--- src/rtl/ysyx_22040931_lsu_ctrl_pkg.sv ---
// Shared encodings for the LSU sequencer: decoder load/store ops, FSM states, access sizes.
package ysyx_22040931_lsu_ctrl_pkg;

  localparam logic [2:0] MEMROP_NONE = 3'b000;
  localparam logic [2:0] MEMROP_LB   = 3'b001;
  localparam logic [2:0] MEMROP_LH   = 3'b010;
  localparam logic [2:0] MEMROP_LW   = 3'b011;
  localparam logic [2:0] MEMROP_LD   = 3'b100;
  localparam logic [2:0] MEMROP_LBU  = 3'b101;
  localparam logic [2:0] MEMROP_LHU  = 3'b110;
  localparam logic [2:0] MEMROP_LWU  = 3'b111;

  localparam logic [2:0] MEMWOP_NONE = 3'b000;
  localparam logic [2:0] MEMWOP_SB   = 3'b001;
  localparam logic [2:0] MEMWOP_SH   = 3'b010;
  localparam logic [2:0] MEMWOP_SW   = 3'b011;
  localparam logic [2:0] MEMWOP_SD   = 3'b100;

  typedef enum logic [1:0] {ST_IDLE, ST_REQ, ST_WAIT, ST_DONE} lsu_state_e;
  typedef enum logic [1:0] {SZ_B, SZ_H, SZ_W, SZ_D} lsu_size_e;

  function automatic lsu_size_e rop_size(input logic [2:0] rop);
    case (rop)
      MEMROP_LH, MEMROP_LHU: rop_size = SZ_H;
      MEMROP_LW, MEMROP_LWU: rop_size = SZ_W;
      MEMROP_LD:             rop_size = SZ_D;
      default:               rop_size = SZ_B;
    endcase
  endfunction

  function automatic lsu_size_e wop_size(input logic [2:0] wop);
    case (wop)
      MEMWOP_SH: wop_size = SZ_H;
      MEMWOP_SW: wop_size = SZ_W;
      MEMWOP_SD: wop_size = SZ_D;
      default:   wop_size = SZ_B;
    endcase
  endfunction

  function automatic logic misaligned(input lsu_size_e sz, input logic [2:0] off);
    case (sz)
      SZ_H:    misaligned = off[0];
      SZ_W:    misaligned = |off[1:0];
      SZ_D:    misaligned = |off;
      default: misaligned = 1'b0;
    endcase
  endfunction

endpackage

--- src/rtl/ysyx_22040931_lsu_fmt.sv ---
// Combinational byte-lane formatting: load extract/extend and store shift/mask.
module ysyx_22040931_lsu_fmt
  import ysyx_22040931_lsu_ctrl_pkg::*;
(
  input  logic [2:0]  ld_off,
  input  logic [2:0]  ld_op,
  input  logic [63:0] rdata,
  output logic [63:0] ld_val,
  input  logic [2:0]  st_off,
  input  logic [2:0]  st_op,
  input  logic [63:0] st_data,
  output logic [63:0] wdata,
  output logic [7:0]  wmask
);

  logic [63:0] lane;
  logic [7:0]  mask_base;

  always_comb begin
    lane = rdata >> {ld_off, 3'b000};
    case (ld_op)
      MEMROP_LB:  ld_val = {{56{lane[7]}}, lane[7:0]};
      MEMROP_LH:  ld_val = {{48{lane[15]}}, lane[15:0]};
      MEMROP_LW:  ld_val = {{32{lane[31]}}, lane[31:0]};
      MEMROP_LD:  ld_val = lane;
      MEMROP_LBU: ld_val = {56'd0, lane[7:0]};
      MEMROP_LHU: ld_val = {48'd0, lane[15:0]};
      MEMROP_LWU: ld_val = {32'd0, lane[31:0]};
      default:    ld_val = '0;
    endcase
  end

  always_comb begin
    case (st_op)
      MEMWOP_SB: mask_base = 8'h01;
      MEMWOP_SH: mask_base = 8'h03;
      MEMWOP_SW: mask_base = 8'h0F;
      MEMWOP_SD: mask_base = 8'hFF;
      default:   mask_base = 8'h00;
    endcase
    wdata = st_data << {st_off, 3'b000};
    wmask = mask_base << st_off;
  end

endmodule

--- src/rtl/ysyx_22040931_lsu_ctrl.sv ---
// Multi-cycle load/store sequencer between decoder memory controls and a valid/ready bus.
// state | meaning: IDLE accept access | REQ request on bus | WAIT await response (drain after flush) | DONE one-cycle completion
module ysyx_22040931_lsu_ctrl
  import ysyx_22040931_lsu_ctrl_pkg::*;
#(
  parameter int ADDR_W  = 64,
  parameter int DATA_W  = 64,
  parameter int TIMEOUT = 255
) (
  input  logic              clk,
  input  logic              rst,
  input  logic              mem_ena,
  input  logic              mem_wr,
  input  logic [2:0]        memrop,
  input  logic [2:0]        memwop,
  input  logic [ADDR_W-1:0] addr,
  input  logic [DATA_W-1:0] st_data,
  input  logic              flush,
  output logic              stall,
  output logic              done,
  output logic [DATA_W-1:0] ld_data,
  output logic              err,
  output logic              bus_req_valid,
  input  logic              bus_req_ready,
  output logic              bus_req_wr,
  output logic [ADDR_W-1:0] bus_req_addr,
  output logic [DATA_W-1:0] bus_req_wdata,
  output logic [7:0]        bus_req_wmask,
  input  logic              bus_rsp_valid,
  input  logic [DATA_W-1:0] bus_rsp_rdata
);

  localparam int CNT_W   = (TIMEOUT > 1) ? $clog2(TIMEOUT + 1) : 1;
  localparam int TMO_LIM = (TIMEOUT > 0) ? TIMEOUT - 1 : 0;
  localparam bit TMO_EN  = (TIMEOUT != 0);

  lsu_state_e  state_q, state_d;
  logic [CNT_W-1:0] cnt_q;
  logic        drain_q;
  logic [2:0]  rop_q, off_q;
  logic        access, misal, tmo, kill;
  logic [63:0] ld_fmt, st_wdata;
  logic [7:0]  st_wmask;

  // Unknown store ops and "load with no op" are not accesses at all.
  assign access = mem_ena & ~flush &
                  (mem_wr ? (memwop != MEMWOP_NONE && memwop <= MEMWOP_SD)
                          : (memrop != MEMROP_NONE));
  assign misal  = misaligned(mem_wr ? wop_size(memwop) : rop_size(memrop), addr[2:0]);
  assign tmo    = TMO_EN && (cnt_q >= CNT_W'(TMO_LIM));
  assign kill   = drain_q | flush;

  ysyx_22040931_lsu_fmt u_fmt (
    .ld_off  (off_q),
    .ld_op   (rop_q),
    .rdata   (bus_rsp_rdata),
    .ld_val  (ld_fmt),
    .st_off  (addr[2:0]),
    .st_op   (memwop),
    .st_data (st_data),
    .wdata   (st_wdata),
    .wmask   (st_wmask)
  );

  always_comb begin
    state_d = state_q;
    stall   = 1'b0;
    case (state_q)
      ST_IDLE: begin
        stall = access;
        if (access) state_d = misal ? ST_DONE : ST_REQ;
      end
      ST_REQ: begin
        stall = 1'b1;
        if (bus_req_ready)  state_d = ST_WAIT;
        else if (flush)     state_d = ST_IDLE;
        else if (tmo)       state_d = ST_DONE;
      end
      ST_WAIT: begin
        stall = 1'b1;
        if (bus_rsp_valid || tmo) state_d = kill ? ST_IDLE : ST_DONE;
      end
      default: state_d = ST_IDLE;
    endcase
  end

  assign done          = (state_q == ST_DONE);
  assign bus_req_valid = (state_q == ST_REQ);

  always_ff @(posedge clk) begin
    if (rst) begin
      state_q       <= ST_IDLE;
      cnt_q         <= '0;
      drain_q       <= 1'b0;
      rop_q         <= MEMROP_NONE;
      off_q         <= '0;
      err           <= 1'b0;
      ld_data       <= '0;
      bus_req_wr    <= 1'b0;
      bus_req_addr  <= '0;
      bus_req_wdata <= '0;
      bus_req_wmask <= '0;
    end else begin
      state_q <= state_d;
      case (state_q)
        ST_IDLE: if (access) begin
          rop_q         <= mem_wr ? MEMROP_NONE : memrop;
          off_q         <= addr[2:0];
          cnt_q         <= '0;
          drain_q       <= 1'b0;
          err           <= misal;
          ld_data       <= '0;
          bus_req_wr    <= mem_wr;
          bus_req_addr  <= {addr[ADDR_W-1:3], 3'b000};
          bus_req_wdata <= mem_wr ? st_wdata : '0;
          bus_req_wmask <= mem_wr ? st_wmask : 8'h00;
        end
        ST_REQ, ST_WAIT: begin
          cnt_q   <= cnt_q + CNT_W'(1);
          // A flush accepted together with ready still owes the bus a response.
          drain_q <= kill && (state_d == ST_WAIT);
          if (state_d == ST_DONE) begin
            if (state_q == ST_WAIT && bus_rsp_valid) begin
              err     <= 1'b0;
              ld_data <= bus_req_wr ? '0 : ld_fmt;
            end else begin
              err     <= 1'b1;
              ld_data <= '0;
            end
          end
        end
        default: ;
      endcase
    end
  end

endmodule
--- config.mk ---
export PLATFORM = asap7
export DESIGN_NAME = ysyx_22040931_lsu_ctrl
export DESIGN_NICKNAME = d
export VERILOG_FILES = /design/src/rtl/ysyx_22040931_lsu_ctrl_pkg.sv /design/src/rtl/ysyx_22040931_lsu_fmt.sv /design/src/rtl/ysyx_22040931_lsu_ctrl.sv
export SDC_FILE = /design/constraint.sdc
export NUM_CORES = 1
export LEC_CHECK = 0
export BUFFER_PORTS_ARGS = -buffer_cell BUFx2_ASAP7_75t_R
export CAP_MARGIN = 20
export CORE_MARGIN = 1.2
export CORE_UTILIZATION = 50
export CORNER = BC
export DETAILED_ROUTE_END_ITERATION = 12
export PLACE_DENSITY = 0.78
export SLEW_MARGIN = 20
export SYNTH_ARGS = -nofsm -noshare
export SYNTH_HDL_FRONTEND = slang
export SYNTH_SLANG_ARGS = --single-unit
--- constraint.sdc ---
# times in ps, capacitances in fF
create_clock -name clk -period 315 [get_ports clk]
set_input_delay 15.75 -clock clk [delete_from_list [all_inputs] [get_ports clk]]
set_output_delay 15.75 -clock clk [all_outputs]
set_load 1 [all_outputs]
==> impl_metrics.py, run 1 <==
metrics = {
    "timing": {
        "tns_ps": 0,
        "timing.fmax_mhz": 3530,
        "setup_violations": 0,
        "setup_ws_ps": 31.70,
        "maxSlewHeadroom_pct": 49.57,
        "tightest_slew_ps": 161.4,
        "fin_crit_sh_pct": 89.94,
        "worst_hold_slack_ps": 2.723,
        "rsz0062_at_grt": "false",
        "report.final.slew_viol_count": 0,
        "hold_viol": 0,
        "finClkSkew_ps": 6.501,
        "finalCriticalPeriod_ps": 283.3,
    },
    "synth": {
        "yosysWarnings": 1,
        "synth-seq-area-share_pct": 31.29,
        "synth_top_area_share_pct": 31.29,
        "syn_avg_cell_area_um2": 0.1144,
        "synth.most_common_cell": "INVx1",
        "synthTopCellsByArea": "DFFHQNx1 (31%), OA211x2 (9.1%), NAND2x1 (7.5%)",
        "ys_top_cells_by_count": "INVx1 (275), DFFHQNx1 (216), NAND2x1 (172), OA211x2 (157), AND2x2 (153)",
        "yosys.area.top_type": "DFFHQNx1",
        "synthArstFlopShare_pct": 0,
        "ys_types": 43,
        "postSynthRegisterBits": 216,
        "synth_cells": 1759,
        "ys.flop_type": "DFFHQNx1",
        "synthesis.area_um2": 201.3,
    },
    "clocking": {
        "cts_made_buffers": 26,
        "postCtsSetupRepairBufs": 0,
        "numClockSinks": 216,
        "cts_tree": "built",
        "path_clk_slew_ps": 13,
        "cts-root-buf": "BUFx4",
        "htreeDepth": 1,
        "clockBufferDepth": 3,
        "ctsHoldBuffers": 406,
        "clock_latency_ps": 75,
        "cts_resized": 0,
    },
    "place": {
        "portBuffers": 406,
        "dpl.hpwl_um": 4400,
        "pre_cts_ws_ps": 43.48,
        "routabilityCongestion": 0.6000,
    },
    "run_status": {
        "status": "complete, no violations",
    },
    "worst_setup_path": {
        "start_kind": "flop",
        "cp-end-kind": "flop",
        "crit_required_ps": 374,
        "crit_type": "reg2reg",
        "crit_fanout": 32,
        "arrival_ps": 343,
    },
    "die": {
        "start_util_pct": 51.11,
        "die_width_um": 22.46,
        "fp.dieH_um": 22.46,
        "design.core.area_um2": 393.8,
        "die_area_um2": 504.6,
        "io_pins": 410,
        "placementRows": 73,
    },
    "layout": {
        "nFillCells": 1944,
        "final_net_count": 2701,
        "antenna_cells": 0,
        "multi_input_area_um2": 114.4,
        "ff_latch_area_um2": 63.01,
        "drive_gt1_share_pct": 54.42,
        "areaGrowthSynthToFinish_pct": 31.29,
        "utilization_pct": 67.11,
    },
    "flow_run": {
        "max_cap_viol_count": 0,
    },
    "grt": {
        "first_global_vias": 17990,
        "overflow": 0,
        "grt_max_degree": 90,
        "grt_use_total_pct": 14.62,
        "grt_pass1_wl_um": 9593,
    },
    "routing": {
        "drc": 0,
        "drtIter0Drc": 619,
        "routed-via-count": 19480,
        "drt-total-wl_um": 6361,
        "postRouteAntennaNets": 0,
        "vias_per_cell": 7.328,
        "first_pass_iters": 4,
        "wl_per_cell_um": 2.393,
    },
    "pwr": {
        "vdd_drop_max_uv": 4243,
        "p_leak_nw": 172.7,
        "power_density_mw_per_mm2": 11070,
    },
    "worst_hold_path": {
        "hold_class": "in2reg",
    },
}
state kept, by name, summed over array words and instances, names as in the netlist:
signal / count
bus_req_wdata: 64
ld_data: 64
bus_req_addr: 61
bus_req_wmask: 8
cnt_q: 8
off_q: 3
rop_q: 3
state_q: 2
bus_req_wr: 1
drain_q: 1
err: 1
kinds of logic (layout without fill, tap and decap cells):
group / count (synthesis) / after routing / synth area share (%)
compound gates: 583 / 583 / 32.97
flops: 216 / 216 / 31.29
other cells: 1 / 3 / 0.02173
simple gates: 532 / 532 / 23.40
fa+ha+maj: 2 / 2 / 0.1304
xor+xnor: 4 / 4 / 0.3259
buf+inv: 421 / 1172 / 11.86
worst paths after layout:
check	start	endpoint	slack (ps)	cells after the start
max	off_q[0]	ld_data[53]	32	7
min	bus_rsp_rdata[43]	ld_data[19]	3	6
max reg2reg	off_q[0]	ld_data[53]	32	7
min reg2reg	ld_data[50]	ld_data[50]	36	1
placed cells by master (no fill, tap or decap), types with 4 or more instances in the layout:
master / Yosys / layout
AND4x1: 6 / 6
OR4x1: 6 / 6
OA22x2: 10 / 10
AO32x1: 13 / 13
AND3x1: 10 / 10
OAI21x1: 20 / 20
INVx1: 275 / 274
AO22x1: 29 / 29
BUFx2: 114 / 817
OAI22x1: 55 / 55
BUFx3: 13 / 28
NOR2x1: 44 / 44
OA211x2: 157 / 157
NAND2x1: 172 / 172
OR2x2: 80 / 80
AOI22x1: 12 / 12
BUFx4f: 8 / 10
AO21x1: 146 / 145
OA21x2: 51 / 51
BUFx6f: 7 / 8
BUFx8: 0 / 23
OR3x1: 53 / 53
AND2x2: 153 / 153
INVx2: 3 / 4
AOI21x1: 82 / 82
DFFHQNx1: 216 / 214
worst max-delay path: stages (launching register included):
cell and delay [ps]:
DFFHQNx2 56, INVx2 30, BUFx3 32, OR3x1 27, AO31x2 24, OA31x2 52
AO21x1 30, AOI21x1 9
where the power goes:
part           internal, mW  total (mW)  switching [mW]
logic                 0.431       0.841           0.410
registers              1.09        1.10          0.0183
clock network         0.589       0.982           0.393
routing by layer:
layer	vias to the layer above	track usage [%]	routed length (um)
M7	-	0	0
M6	0	0	0
M5	0	5.272	401
M4	329	3.965	831
M3	1678	30.05	3077
M2	10150	31.82	2051
M1	7316	-	-
per-stage QoR:
| step | total power [mW] | std cells | cell area [um^2] |
|---|---|---|---|
| after floorplan | 1.685 | 1761 | 201.4 |
| after global placement | 1.828 | 2206 | 227.2 |
| after detailed placement | 1.833 | 2206 | 227.2 |
| after CTS | 2.907 | 2656 | 264.1 |
| after global routing | 2.989 | 2658 | 264.3 |
| final | 2.927 | 2658 | 264.3 |
area by class of cell:
cell class	instances	area share, %
multi-input cells	1121	43.29
flip-flops and latches	216	23.84
repair buffers	850	23.82
inverters	278	4.623
clock buffers	44	2.758
well taps	146	1.611
tie cells	3	0.04965
No activity file was read; power rests on OpenSTA's default activity.
==> inputs of run 2 (changes only) <==
--- a/config.mk
+++ b/config.mk
@@ -5,13 +5,13 @@
 export SDC_FILE = /design/constraint.sdc
 export NUM_CORES = 1
 export LEC_CHECK = 0
-export BUFFER_PORTS_ARGS = -buffer_cell BUFx2_ASAP7_75t_R
 export CAP_MARGIN = 20
 export CORE_MARGIN = 1.2
-export CORE_UTILIZATION = 50
+export CORE_UTILIZATION = 45
 export CORNER = BC
 export DETAILED_ROUTE_END_ITERATION = 12
-export PLACE_DENSITY = 0.78
+export DONT_BUFFER_PORTS = 1
+export PLACE_DENSITY = 0.63
 export SLEW_MARGIN = 20
 export SYNTH_ARGS = -nofsm -noshare
 export SYNTH_HDL_FRONTEND = slang
==> run 2 against run 1 <==
  * Global-route usage down 1.8 points
  * Critical path depth up 1
  * Critical endpoint is now ld_data[54]
  * Sequential share of layout area up 1.1 points
  * Highest routed layer is now M6
  * Hold slack worse by 0.10 ps
  * Setup slack worse by 14 ps
==> impl_metrics.py, run 2 (synthesis results as in run 1) <==
metrics = {
    "worst_setup_path": {
        "cp_common_cell": "AO21x1",
        "crit_fanout": 32,
        "arrival_ps": 366,
        "crit_type": "reg2reg",
        "slowest_stage": "DFFHQNx2",
        "crit_required_ps": 383,
        "path_buf_inv": 2,
        "path_delay_family": "compound AO/OA/AOI/OAI gates",
        "crit_chain": "INVx2 > AO21x1 > AOI22x1 > AO31x2 > OA31x2 > AO21x1 > AOI21x1 > BUFx2",
        "cp-end-kind": "flop",
        "slowest_delay_ps": 69,
        "start_kind": "flop",
        "rrSetupSlack_ps": 17,
    },
    "place": {
        "portBuffers": 0,
        "placement.cell_area_um2": 197.0,
        "routabilityCongestion": 0.5802,
        "dpl.hpwl_um": 4445,
    },
    "clocking": {
        "ctsHoldBuffers": 371,
        "path_clk_slew_ps": 12,
        "cts-root-buf": "BUFx4",
        "cts_made_buffers": 27,
        "clock_latency_ps": 75,
        "postCtsSetupRepairBufs": 0,
        "clockBufferDepth": 3,
        "numClockSinks": 216,
        "htreeDepth": 1,
        "cts_tree": "built",
    },
    "timing": {
        "finClkSkew_ps": 6.258,
        "rsz0062_at_grt": "false",
        "tns_ps": 0,
        "tightest_slew_ps": 174.2,
        "setup_violations": 0,
        "hold_viol": 0,
        "report.final.slew_viol_count": 0,
        "finalCriticalPeriod_ps": 297.6,
        "timing.fmax_mhz": 3360,
        "maxSlewHeadroom_pct": 45.58,
        "fin_crit_sh_pct": 94.47,
    },
    "routing": {
        "routed-via-count": 18940,
        "drt-total-wl_um": 6855,
        "drtIter0Drc": 447,
        "vias_per_cell": 7.556,
        "drc": 0,
        "wl_per_cell_um": 2.735,
        "postRouteAntennaNets": 0,
        "first_pass_iters": 4,
    },
    "flow_run": {
        "max_cap_viol_count": 0,
    },
    "grt": {
        "grtUsagem2_pct": 28.99,
        "first_global_vias": 15420,
        "overflow": 0,
        "grt_max_degree": 79,
        "grt_util_m4_pct": 6.269,
        "grt_pass1_wl_um": 9109,
        "grt_use_total_pct": 12.87,
        "gr-usage-m3_pct": 23.86,
        "busiest_layer": "M2",
    },
    "layout": {
        "final_net_count": 2540,
        "nFillCells": 2224,
        "drive_gt1_share_pct": 51.32,
        "top_regs": "bus_req_wdata x64, ld_data x64, bus_req_addr x61",
        "mostFrequentLayoutCells": "BUFx2 (668), INVx1 (274), DFFHQNx1 (214)",
        "layout.cells.most_common": "BUFx2",
        "areaGrowthSynthToFinish_pct": 25.26,
        "stdcell_area_um2": 252.1,
        "antenna_cells": 0,
    },
    "pwr": {
        "vdd_drop_max_uv": 7655,
        "power_density_mw_per_mm2": 11330,
        "p_leak_nw": 163.8,
        "fin_total_pwr_mw": 2.857,
    },
    "die": {
        "die_area_um2": 554.6,
        "die_width_um": 23.55,
        "start_util_pct": 45.97,
        "fp.dieH_um": 23.55,
        "design.core.area_um2": 437.8,
        "placementRows": 77,
        "io_pins": 410,
    },
    "worst_hold_path": {
        "hold_class": "in2reg",
    },
    "run_status": {
        "status": "complete, no violations",
    },
}
run 2: cell count changes in the layout (fill, tap and decap cells not counted), sizes merged:
cell and change:
BUF -161, INV +1
run 2: final cells by class:
cell class	instances	area (um^2)	share of cell area, %
clock buffers	45	6.678	2.648
clock inverters	1	0.1021	0.04048
inverters	278	12.22	4.846
multi-input cells	1121	114.4	45.37
flip-flops and latches	216	63.01	24.99
well taps	154	4.491	1.781
tie cells	3	0.1312	0.05204
repair buffers	688	51.10	20.27
run 2: worst register-to-register path: stages (launching register included):
cell	delay [ps]
DFFHQNx2	69
INVx2	40
AO21x1	31
AOI22x1	16
AO31x2	28
OA31x2	56
AO21x1	26
AOI21x1	8
BUFx2	18
run 2: worst paths after layout:
path                          start           to  cells past startpoint
setup reg to reg           off_q[0]  ld_data[54]                      8
hold / removal    bus_rsp_rdata[52]  ld_data[44]                      6
hold reg to reg         ld_data[59]  ld_data[59]                      1
setup / recovery           off_q[0]  ld_data[54]                      8
run 2: layer usage:
layer  share of wire (%)  routed length, um
M2                    33               2290
M3                    46               3150
M4                    15               1020
M5                   5.7                391
M6                 0.015                  1
M7                     0                  0
run 2: power breakdown:
part	leakage [nW]	internal (mW)	switching, mW
Combinational	123	0.428	0.398
Sequential	35.6	1.09	0.0212
Clock	5.70	0.528	0.396
run 2: stage by stage:
stage               setup WS (ps)  cells  hold slack, ps  util [%]
floorplan                   87.17   1761           26.83         -
global placement            33.15   1799           18.44     44.99
detailed placement          30.84   1799           18.37     44.99
CTS                         21.12   2216          -34.59     52.76
global route                11.64   2506          0.1936     57.59
finish                      17.41   2506           2.618     57.59
==> inputs of run 3 (changes only) <==
--- a/config.mk
+++ b/config.mk
@@ -12,6 +12,7 @@
 export DETAILED_ROUTE_END_ITERATION = 12
 export DONT_BUFFER_PORTS = 1
 export PLACE_DENSITY = 0.63
+export REMOVE_ABC_BUFFERS = 1
 export SLEW_MARGIN = 20
 export SYNTH_ARGS = -nofsm -noshare
 export SYNTH_HDL_FRONTEND = slang
==> run 3 against run 2 <==
  * Clock power rose by 6.3%
  * Global-route usage fell by 0.41 points
  * Routed wire length fell by 1.6%
  * Combinational power rose by 2%
  * Via count rose by 1.3%
  * Setup slack got worse by 5.0 ps
  * Design area rose by 2.7%
  * Hold slack improved by 1.3 ps
  * Critical path type unchanged
==> impl_metrics.py, run 3 (synthesis results as in run 1) <==
metrics = {
    "routing": {
        "drt-total-wl_um": 6742,
        "first_pass_iters": 6,
        "routed-via-count": 19180,
        "wl_per_cell_um": 2.596,
        "drc": 0,
        "postRouteAntennaNets": 0,
        "vias_per_cell": 7.385,
        "drtIter0Drc": 431,
    },
    "pwr": {
        "swShare_pct": 28.37,
        "seqPwrFrac_pct": 37.7,
        "power_density_mw_per_mm2": 11320,
        "power_frac_comb_pct": 28.8,
        "vdd_drop_max_uv": 5514,
        "power.switching_mw": 0.8320,
        "p_clk_share_pct": 33.5,
        "p_leak_nw": 169.5,
        "p_int_mw": 2.100,
    },
    "layout": {
        "top_regs": "bus_req_wdata x64, ld_data x64, bus_req_addr x61",
        "layout.cells.most_common": "BUFx2",
        "final_net_count": 2627,
        "stdcell_area_um2": 259.0,
        "drive_gt1_share_pct": 53.13,
        "final_cell_count_no_fill": 2597,
        "areaGrowthSynthToFinish_pct": 28.67,
        "mostFrequentLayoutCells": "BUFx2 (750), INVx1 (274), DFFHQNx1 (214)",
        "antenna_cells": 0,
    },
    "clocking": {
        "cts_tree": "built",
        "postCtsSetupRepairBufs": 0,
        "clock_latency_ps": 77,
        "numClockSinks": 216,
        "cts-root-buf": "BUFx4",
        "ctsHoldBuffers": 374,
        "path_clk_slew_ps": 12,
        "cts_made_buffers": 28,
        "htreeDepth": 1,
        "clockBufferDepth": 3,
    },
    "die": {
        "fp.dieH_um": 23.55,
        "die_area_um2": 554.6,
        "io_pins": 410,
        "die_width_um": 23.55,
        "start_util_pct": 45.97,
        "placementRows": 77,
        "design.core.area_um2": 437.8,
    },
    "timing": {
        "fin_crit_sh_pct": 96.07,
        "finalCriticalPeriod_ps": 302.6,
        "rsz0062_at_grt": "false",
        "setup_ws_ps": 12.39,
        "hold_viol": 0,
        "tightest_slew_ps": 171.7,
        "report.final.slew_viol_count": 0,
        "tns_ps": 0,
        "finClkSkew_ps": 5.451,
        "maxSlewHeadroom_pct": 46.33,
        "setup_violations": 0,
        "timing.fmax_mhz": 3305,
    },
    "grt": {
        "overflow": 0,
        "grt_max_degree": 87,
        "first_global_vias": 15610,
        "grt_pass1_wl_um": 8882,
        "grt_use_total_pct": 12.46,
    },
    "worst_setup_path": {
        "start_kind": "flop",
        "arrival_ps": 370,
        "crit_chain": "BUFx3 > OA211x2 > OR3x1 > AND3x1 > OA31x2 > AO21x1 > BUFx2 > AOI21x1 > BUFx2",
        "slowest_delay_ps": 53,
        "r2r_end": "ld_data[61]",
        "rrSetupSlack_ps": 12,
        "crit_required_ps": 383,
        "path_delay_family": "compound AO/OA/AOI/OAI gates",
        "cp_common_cell": "BUFx2",
        "cp.depth": 9,
        "r2r-start": "off_q[1]",
        "reg2regPathDepth": 9,
        "crit_fanout": 41,
        "cp-end-kind": "flop",
        "startpoint": "off_q[1]",
        "path_buf_inv": 3,
        "crit_type": "reg2reg",
        "slowest_stage": "DFFHQNx2",
        "cp-endpoint": "ld_data[61]",
    },
    "run_status": {
        "status": "complete, no violations",
    },
    "place": {
        "routabilityCongestion": 0.5658,
        "pre_cts_ws_ps": 33.91,
        "place_inst": 1801,
        "portBuffers": 0,
        "dpl.hpwl_um": 3956,
        "placement.cell_area_um2": 197.2,
    },
    "worst_hold_path": {
        "hold_path_depth": 6,
        "hold_class": "in2reg",
    },
    "flow_run": {
        "max_cap_viol_count": 0,
    },
}
-- run 3: cell types whose count changed in the layout (fill, tap and decap cells not counted) --
cell	change
BUFx8	+1
BUFx4f	+5
INVx5	-1
BUFx6f	+1
BUFx2	+82
INVx3	+3
BUFx12	-1
BUFx3	+1
-- run 3: how the worst min path moves through the flow --
stage	from	end	slack, ps
after floorplan	rst	cnt_q[1]	10
after global placement	rst	ld_data[0]	18
after detailed placement	rst	ld_data[0]	17
after CTS	st_data[13]	bus_req_wdata[13]	-44
after global routing	bus_rsp_rdata[12]	ld_data[4]	0.3
final	bus_rsp_rdata[53]	ld_data[29]	4
-- run 3: through the flow --
step           util (%)  power (mW)  hold slack, ps
2_1_floorplan         -       1.646           10.48
3_3_place_gp      45.04       1.689           17.86
3_5_place_dp      45.04       1.691           17.22
4_1_cts           52.98       2.781          -43.78
5_1_grt           59.15       2.999          0.3139
6_report          59.15       2.932           3.951
-- run 3: per-layer routing --
metal | wire (um) | GRT usage, %
M2 | 2164 | 26.46
M3 | 3194 | 24.25
M4 | 1000 | 6.786
M5 | 383 | 3.661
M6 | 0 | 0
M7 | 0 | 0
-- run 3: area by class of cell --
type	instances	area, um^2
inverters	278	12.22
clock inverters	3	0.2187
multi-input cells	1121	114.4
repair buffers	774	57.36
fillers	2256	178.8
flip-flops and latches	216	63.01
clock buffers	48	7.159
tie cells	3	0.1312
well taps	154	4.491
-- run 3: worst min-delay path, delay by kind of cell --
kind / cells / cell delay (ps)
buf+inv: 1 / 13
compound gates: 5 / 62
-- run 3: power by group through the flow --
stage               registers, mW  clock network [mW]  logic [mW]
floorplan                    1.15                   0       0.494
global placement             1.13                   0       0.554
detailed placement           1.14                   0       0.556
CTS                          1.10               0.982       0.696
global route                 1.10                1.02       0.874
finish                       1.10               0.982       0.845
